`config.mk`:
```
export PLATFORM = asap7
export DESIGN_NAME = instruction_fetch_sequencer_flat
export DESIGN_NICKNAME = d
export VERILOG_FILES = /design/src/rtl/instruction_fetch_sequencer_pkg.sv /design/src/rtl/instruction_fetch_sequencer_if.sv /design/src/rtl/instruction_fetch_sequencer_branch_resolver.sv /design/src/rtl/instruction_fetch_sequencer.sv /design/src/flat_wrapper.sv
export SDC_FILE = /design/constraint.sdc
export NUM_CORES = 1
export LEC_CHECK = 0
export BUFFER_PORTS_ARGS = -buffer_cell BUFx2_ASAP7_75t_R
export CAP_MARGIN = 10
export CORE_AREA = 0.5 0.5 12.3 12.5
export CORNER = TC
export DETAILED_ROUTE_END_ITERATION = 12
export DIE_AREA = 0 0 12.8 13
export GPL_TIMING_DRIVEN = 0
export PLACE_DENSITY_LB_ADDON = 0.25
export SLEW_MARGIN = 25
export SYNTH_ARGS = -nofsm -noshare
export SYNTH_HDL_FRONTEND = slang
export SYNTH_SLANG_ARGS = --single-unit
```
`constraint.sdc`:
```
# times in ps, capacitances in fF
create_clock -name clk -period 476 [get_ports clk]
set_input_delay 23.8 -clock clk [delete_from_list [all_inputs] [get_ports clk]]
set_output_delay 23.8 -clock clk [all_outputs]
set_load 5 [all_outputs]
```
`src/rtl/instruction_fetch_sequencer_pkg.sv`:
```
// Shared definitions for the instruction fetch sequencer: state encodings,
// one-hot phase codes, branch condition codes and flag bit positions.
package instruction_fetch_sequencer_pkg;

    typedef enum logic [2:0] {
        ST_IDLE   = 3'd0,
        ST_P1     = 3'd1,
        ST_P2     = 3'd2,
        ST_P3     = 3'd3,
        ST_P4     = 3'd4,
        ST_P5     = 3'd5,
        ST_HALTED = 3'd6
    } seq_state_t;

    localparam logic [4:0] PHASE_NONE = 5'b00000;
    localparam logic [4:0] PHASE_P1   = 5'b00001;
    localparam logic [4:0] PHASE_P2   = 5'b00010;
    localparam logic [4:0] PHASE_P3   = 5'b00100;
    localparam logic [4:0] PHASE_P4   = 5'b01000;
    localparam logic [4:0] PHASE_P5   = 5'b10000;

    localparam logic [2:0] COND_BE  = 3'b000;
    localparam logic [2:0] COND_BLT = 3'b001;
    localparam logic [2:0] COND_BLE = 3'b010;
    localparam logic [2:0] COND_BNE = 3'b011;

    localparam int FLAG_S = 3;
    localparam int FLAG_Z = 2;
    localparam int FLAG_C = 1;
    localparam int FLAG_V = 0;

endpackage

```
`src/rtl/instruction_fetch_sequencer_if.sv`:
```
// Instruction-memory fetch bus: request/address out, data/ready back.
interface instruction_fetch_sequencer_if #(
    parameter int ADDR_W  = 16,
    parameter int INSTR_W = 16
);
    logic               IMEM_REQ;
    logic [ADDR_W-1:0]  IMEM_ADDR;
    logic [INSTR_W-1:0] IMEM_RDATA;
    logic               IMEM_READY;

    modport master (
        output IMEM_REQ,
        output IMEM_ADDR,
        input  IMEM_RDATA,
        input  IMEM_READY
    );

    modport slave (
        input  IMEM_REQ,
        input  IMEM_ADDR,
        output IMEM_RDATA,
        output IMEM_READY
    );
endinterface

```
`src/rtl/instruction_fetch_sequencer_branch_resolver.sv`:
```
// Combinational branch decision from decoder branch controls and the ALU flags.
module branch_resolver
    import instruction_fetch_sequencer_pkg::*;
(
    input  logic       pc_load,
    input  logic [2:0] cond,
    input  logic       uncond,
    input  logic [3:0] flags,
    output logic       taken
);
    logic cond_ok_s;
    logic unused_carry_s;

    // No condition code consults the carry flag
    assign unused_carry_s = flags[FLAG_C];

    // Evaluate the conditional-branch predicate selected by cond
    always_comb begin
        cond_ok_s = 1'b0;
        case (cond)
            COND_BE:  cond_ok_s = flags[FLAG_Z];
            COND_BLT: cond_ok_s = flags[FLAG_S] ^ flags[FLAG_V];
            COND_BLE: cond_ok_s = flags[FLAG_Z] | (flags[FLAG_S] ^ flags[FLAG_V]);
            COND_BNE: cond_ok_s = ~flags[FLAG_Z];
            default:  cond_ok_s = 1'b0;
        endcase
    end

    assign taken = pc_load & (uncond | cond_ok_s);

endmodule

```
`src/rtl/instruction_fetch_sequencer.sv`:
```
// Owns PC and instruction register; steps the five-phase instruction sequence
// and fetches each instruction over the req/ready memory handshake.
module instruction_fetch_sequencer
    import instruction_fetch_sequencer_pkg::*;
#(
    parameter int                ADDR_W   = 16,
    parameter int                INSTR_W  = 16,
    parameter logic [ADDR_W-1:0] RESET_PC = '0
) (
    input  logic                          clk,
    input  logic                          rst,
    input  logic                          exec,
    instruction_fetch_sequencer_if.master imem,
    output logic [INSTR_W-1:0]            COMMAND,
    output logic [ADDR_W-1:0]             PC_NEXT,
    output logic [4:0]                    PHASE,
    input  logic                          PC_load,
    input  logic [2:0]                    cond,
    input  logic                          uncond,
    input  logic [3:0]                    FLAGS,
    input  logic [ADDR_W-1:0]             TARGET,
    input  logic                          HALT,
    output logic                          halted
);
    localparam logic [ADDR_W-1:0] PC_ONE = ADDR_W'(1);

    seq_state_t         state_r;
    logic [ADDR_W-1:0]  pc_r;
    logic [ADDR_W-1:0]  pc_next_r;
    logic [INSTR_W-1:0] command_r;
    logic               req_r;
    logic [4:0]         phase_r;
    logic               halted_r;

    logic               taken_s;
    logic [ADDR_W-1:0]  pc_upd_s;

    branch_resolver u_branch_resolver (
        .pc_load (PC_load),
        .cond    (cond),
        .uncond  (uncond),
        .flags   (FLAGS),
        .taken   (taken_s)
    );

    // PC value committed at the end of P5 when the instruction is not a halt
    always_comb begin
        pc_upd_s = pc_r + PC_ONE;
        if (taken_s) begin
            pc_upd_s = TARGET;
        end else begin
            pc_upd_s = pc_r + PC_ONE;
        end
    end

    // Phase sequencer with PC, instruction register and registered bus outputs
    always_ff @(posedge clk or posedge rst) begin
        if (rst) begin
            state_r   <= ST_IDLE;
            pc_r      <= RESET_PC;
            pc_next_r <= RESET_PC + PC_ONE;
            command_r <= '0;
            req_r     <= 1'b0;
            phase_r   <= PHASE_NONE;
            halted_r  <= 1'b0;
        end else begin
            case (state_r)
                ST_IDLE: begin
                    if (exec) begin
                        state_r <= ST_P1;
                        req_r   <= 1'b1;
                        phase_r <= PHASE_P1;
                    end else begin
                        state_r <= ST_IDLE;
                    end
                end
                ST_P1: begin
                    // Data is latched only on the handshake edge; REQ holds otherwise
                    if (imem.IMEM_READY) begin
                        command_r <= imem.IMEM_RDATA;
                        state_r   <= ST_P2;
                        req_r     <= 1'b0;
                        phase_r   <= PHASE_P2;
                    end else begin
                        state_r <= ST_P1;
                    end
                end
                ST_P2: begin
                    state_r <= ST_P3;
                    phase_r <= PHASE_P3;
                end
                ST_P3: begin
                    state_r <= ST_P4;
                    phase_r <= PHASE_P4;
                end
                ST_P4: begin
                    state_r <= ST_P5;
                    phase_r <= PHASE_P5;
                end
                ST_P5: begin
                    if (HALT) begin
                        state_r  <= ST_HALTED;
                        phase_r  <= PHASE_NONE;
                        halted_r <= 1'b1;
                    end else begin
                        pc_r      <= pc_upd_s;
                        pc_next_r <= pc_upd_s + PC_ONE;
                        if (exec) begin
                            state_r <= ST_P1;
                            req_r   <= 1'b1;
                            phase_r <= PHASE_P1;
                        end else begin
                            state_r <= ST_IDLE;
                            phase_r <= PHASE_NONE;
                        end
                    end
                end
                ST_HALTED: begin
                    // exec must drop before a fresh run can begin
                    if (!exec) begin
                        state_r  <= ST_IDLE;
                        halted_r <= 1'b0;
                    end else begin
                        state_r <= ST_HALTED;
                    end
                end
                default: begin
                    state_r  <= ST_IDLE;
                    req_r    <= 1'b0;
                    phase_r  <= PHASE_NONE;
                    halted_r <= 1'b0;
                end
            endcase
        end
    end

    assign imem.IMEM_REQ  = req_r;
    assign imem.IMEM_ADDR = pc_r;
    assign COMMAND        = command_r;
    assign PC_NEXT        = pc_next_r;
    assign PHASE          = phase_r;
    assign halted         = halted_r;

endmodule

```
`src/flat_wrapper.sv`:
```
// flat-port wrapper written by rule: the top's interface ports become plain ports
module instruction_fetch_sequencer_flat import instruction_fetch_sequencer_pkg::*;
#(
    parameter int                ADDR_W   = 16,
    parameter int                INSTR_W  = 16,
    parameter logic [ADDR_W-1:0] RESET_PC = '0
)
  (clk, rst, exec, COMMAND, PC_NEXT, PHASE, PC_load, cond, uncond, FLAGS, TARGET, HALT, halted, imem_IMEM_REQ, imem_IMEM_ADDR, imem_IMEM_RDATA, imem_IMEM_READY);
  instruction_fetch_sequencer_if #(.ADDR_W(ADDR_W), .INSTR_W(INSTR_W)) imem_i ();
  input  logic clk;
  input  logic rst;
  input  logic exec;
  output logic [INSTR_W-1:0] COMMAND;
  output logic [ADDR_W-1:0] PC_NEXT;
  output logic [4:0] PHASE;
  input  logic PC_load;
  input  logic [2:0] cond;
  input  logic uncond;
  input  logic [3:0] FLAGS;
  input  logic [ADDR_W-1:0] TARGET;
  input  logic HALT;
  output logic halted;
  output wire logic [$bits(imem_i.IMEM_REQ)-1:0] imem_IMEM_REQ;
  output wire logic [$bits(imem_i.IMEM_ADDR)-1:0] imem_IMEM_ADDR;
  input wire logic [$bits(imem_i.IMEM_RDATA)-1:0] imem_IMEM_RDATA;
  input wire logic [$bits(imem_i.IMEM_READY)-1:0] imem_IMEM_READY;
  assign imem_IMEM_REQ = imem_i.IMEM_REQ;
  assign imem_IMEM_ADDR = imem_i.IMEM_ADDR;
  assign imem_i.IMEM_RDATA = imem_IMEM_RDATA;
  assign imem_i.IMEM_READY = imem_IMEM_READY;
  instruction_fetch_sequencer #(.ADDR_W(ADDR_W), .INSTR_W(INSTR_W), .RESET_PC(RESET_PC)) u_core (.clk(clk), .rst(rst), .exec(exec), .imem(imem_i), .COMMAND(COMMAND), .PC_NEXT(PC_NEXT), .PHASE(PHASE), .PC_load(PC_load), .cond(cond), .uncond(uncond), .FLAGS(FLAGS), .TARGET(TARGET), .HALT(HALT), .halted(halted));
endmodule
```
==> reports/qor.yml <==
floorplanning:
  die_h_microns: 13
  start_util_pct: 39.1
  pin_count: 101
  dieArea_sq_um: 166
  die_w_microns: 12.8
  num_rows: 44
  coreArea_sq_um: 139
clock_network:
  root_buffer: "BUFx4"
  numCtsBuffers: 9
  cts_tree: "done"
  clock_path_buffers: 2
  clkTransAtPathRegs_ps: 20
  clock_latency_ps: 62
  cts_resized: 0
  h-tree-depth: 3
  clock_sinks: 58
place:
  dp_hpwl_microns: 926
  port_buffers: 98
  dp_worst_setup_slack_ps: 75.7
  gp_congestion: 0.541
sta:
  fin_skew_ps: 3.62
  max_freq_mhz: 2460
  worst_pin_slew_ps: 97.3
  slew_viol_final: 0
  hold_ws_ps: 4.99
  period_minus_slack_ps: 406
  rsz0062_at_grt: "false"
  period_share_pct: 85.3
  setup_viol: 0
  setup_ws_ps: 69.8
  hold_viol: 0
  relSlewSlack_pct: 69.6
  fin_setup_tns_ps: 0
routing:
  wl_m2_microns: 494
  num_vias: 4467
  wire_per_inst_microns: 1.77
  drc: 0
  drt-vias-per-instance: 6.27
  wl_m4_microns: 104
  routed_wl_microns: 1260
  route.m3.wl_microns: 627
  drt_iter0_drc: 52
  drt-pass1-iter-count: 3
  ant_nets: 0
synth:
  synth_adder_area_share_pct: 0.241
  synth_comb_area_leader: "compound AO/OA/AOI/OAI gates"
  ys.flop_type: "DFFASRHQNx1"
  synth_xor_area_share_pct: 5.89
  ys_ff_latch: 58
  postSynthAreaPerCell_sq_um: 0.131
  syn-cell-area_sq_um: 54.5
  synth_compound_area_share_pct: 24.4
  syn_inst: 416
  synth-simple-area-share_pct: 20.5
  yosysUniqueCellTypes: 34
  yosysSeqAreaShare_pct: 40.4
  yosys_warnings: 1
  synth-async-reset-ratio_pct: 100
critical_path:
  crit_path_max_fanout: 7
  path_class: "register to register"
  crit_family: "simple AND/OR/NAND/NOR gates"
  critPathArrivalTime_ps: 463
  crit_chain: "OR4x2, OA21x2, OR5x1, OR3x1, AO22x2, OR3x1, OR3x1, OA211x2"
  critPathLaunchType: "register"
  worst_path_largest_cell_delay_ps: 81
  critical_path_required_ps: 532
  worst_path_max_delay_cell: "DFFASRHQNx1"
  crit_top_cell: "OR3x1"
  cp_num_buf_inv: 0
  end_kind: "register"
finish:
  drive_gt1_share_pct: 44.8
  layout_commonest_cell: "BUFx2"
  synthToLayoutAreaGrowth_pct: 31.8
  mostFrequentLayoutCells: "153 x BUFx2, 68 x INVx1, 58 x DFFASRHQNx1, 58 x TIEHIx1, 45 x OA21x2"
  fin_util_pct: 51.6
  final_nets: 666
  num_antenna_cells: 0
pwr:
  ir_drop_uv: 2440
  p_per_area_nw_per_um2: 14300
  leakage_nw: 50.3
  total_power_w: 0.00103
grt:
  grt_max_degree: 22
  grt_pass1_vias: 4341
  grt_pass1_wl_microns: 2030
  grt_remaining_overflow: 0
  grtUsageTotal_pct: 9.69
hold_path:
  min-delay-path-class: "input port to register"
status:
  outcome: "finished clean"
flow_run:
  cap_viol_max_count: 0
final timing paths:
| path | from | to | slack, ps | cells past startpoint |
|---|---|---|---|---|
| worst min-delay path | TARGET[1] | u_core.imem.IMEM_ADDR[1] | 5 | 3 |
| worst max-delay path | u_core.imem.IMEM_ADDR[1] | u_core.PC_NEXT[11] | 70 | 8 |
| worst max register to register | u_core.imem.IMEM_ADDR[1] | u_core.PC_NEXT[11] | 70 | 8 |
| max in group asynchronous | rst | u_core.PC_NEXT[0] | 351 | 6 |
| min in group asynchronous | rst | u_core.PHASE[2] | 15 | 4 |
| worst min register to register | u_core.PHASE[1] | u_core.PHASE[1] | 56 | 1 |
cell families (layout without fill, tap and decap cells):
kind of cell	after synthesis	in the layout
other	1	58
DFF	58	58
buffers and inverters	90	242
and+or+nand+nor	123	123
AOI/OAI and AO/OA	123	123
adders and majority gates	1	1
xor gates and xnor gates	20	20
metrics by stage:
stage / instances / instance area [sq um]
finish: 713 / 71.8
global route: 713 / 71.8
CTS: 712 / 71.7
detailed placement: 661 / 67.2
global placement: 659 / 66.7
floorplan: 473 / 57.0
power by group:
part | switching, W | internal (W) | leakage, nW
registers | 0.0000541 | 0.000246 | 10.4
logic | 0.000326 | 0.000272 | 37.4
clock network | 0.0000562 | 0.0000710 | 2.51
total | 0.000437 | 0.000589 | 50.3
synthesized netlist by cell type (2+ instances only):
cell type | count | area (sq um)
OR4x1 | 11 | 1.12
NAND2x1 | 42 | 3.67
OA21x2 | 45 | 4.59
AND2x2 | 24 | 2.10
NOR2x1 | 5 | 0.437
OAI21x1 | 13 | 1.52
OR2x2 | 2 | 0.175
AOI21x1 | 4 | 0.467
BUFx3 | 2 | 0.175
AO31x2 | 2 | 0.467
XNOR2x2 | 14 | 2.25
OA211x2 | 7 | 0.816
AO21x1 | 36 | 3.15
AOI211x1 | 2 | 0.350
OR5x1 | 3 | 0.350
DFFASRHQNx1 | 58 | 22.0
OR3x1 | 17 | 1.49
OR4x2 | 2 | 0.233
AND4x1 | 2 | 0.204
AND3x1 | 14 | 1.22
XOR2x2 | 6 | 0.962
AO32x1 | 4 | 0.467
INVx1 | 69 | 3.02
BUFx2 | 18 | 1.31
AO22x1 | 5 | 0.656
cell type report:
cell class / count / area (sq um)
timing repair buffer: 136 / 10.3
multi-input combinational: 267 / 27.8
inverter: 69 / 3.03
buffer: 21 / 1.63
clock buffer: 14 / 1.78
fill: 768 / 67.4
tie: 58 / 2.54
sequential: 58 / 22.0
tap: 88 / 2.57
clock inverter: 2 / 0.175
layer usage:
metal / GRT usage, % / vias up / share of wire (%)
M5: 3.04 / 0 / 2.8
M3: 20.2 / 244 / 50
M1: - / 1737 / -
M2: 21.5 / 2433 / 39
M6: 0 / 0 / 0
M4: 2.26 / 53 / 8.3
M7: 0 / - / 0
worst min-delay path, cell delays in order:
cell and delay (ps):
BUFx2 18, AO21x1 20, AO22x1 20
flip-flops by register name, indices dropped and copies added (netlist names):
name,cells
u_core.imem.IMEM_ADDR,16
u_core.COMMAND,16
u_core.imem.IMEM_REQ,1
u_core.PC_NEXT,16
u_core.state_r,3
u_core.halted,1
u_core.PHASE,5
what timing repair did:
| item | 4_1_cts | 5_1_grt |
|---|---|---|
| setup buffers | 0 | 0 |
| hold buffers | 35 | 1 |
| endpoints found under the hold margin | 38 | 1 |
(Power assumes the default switching activity.)
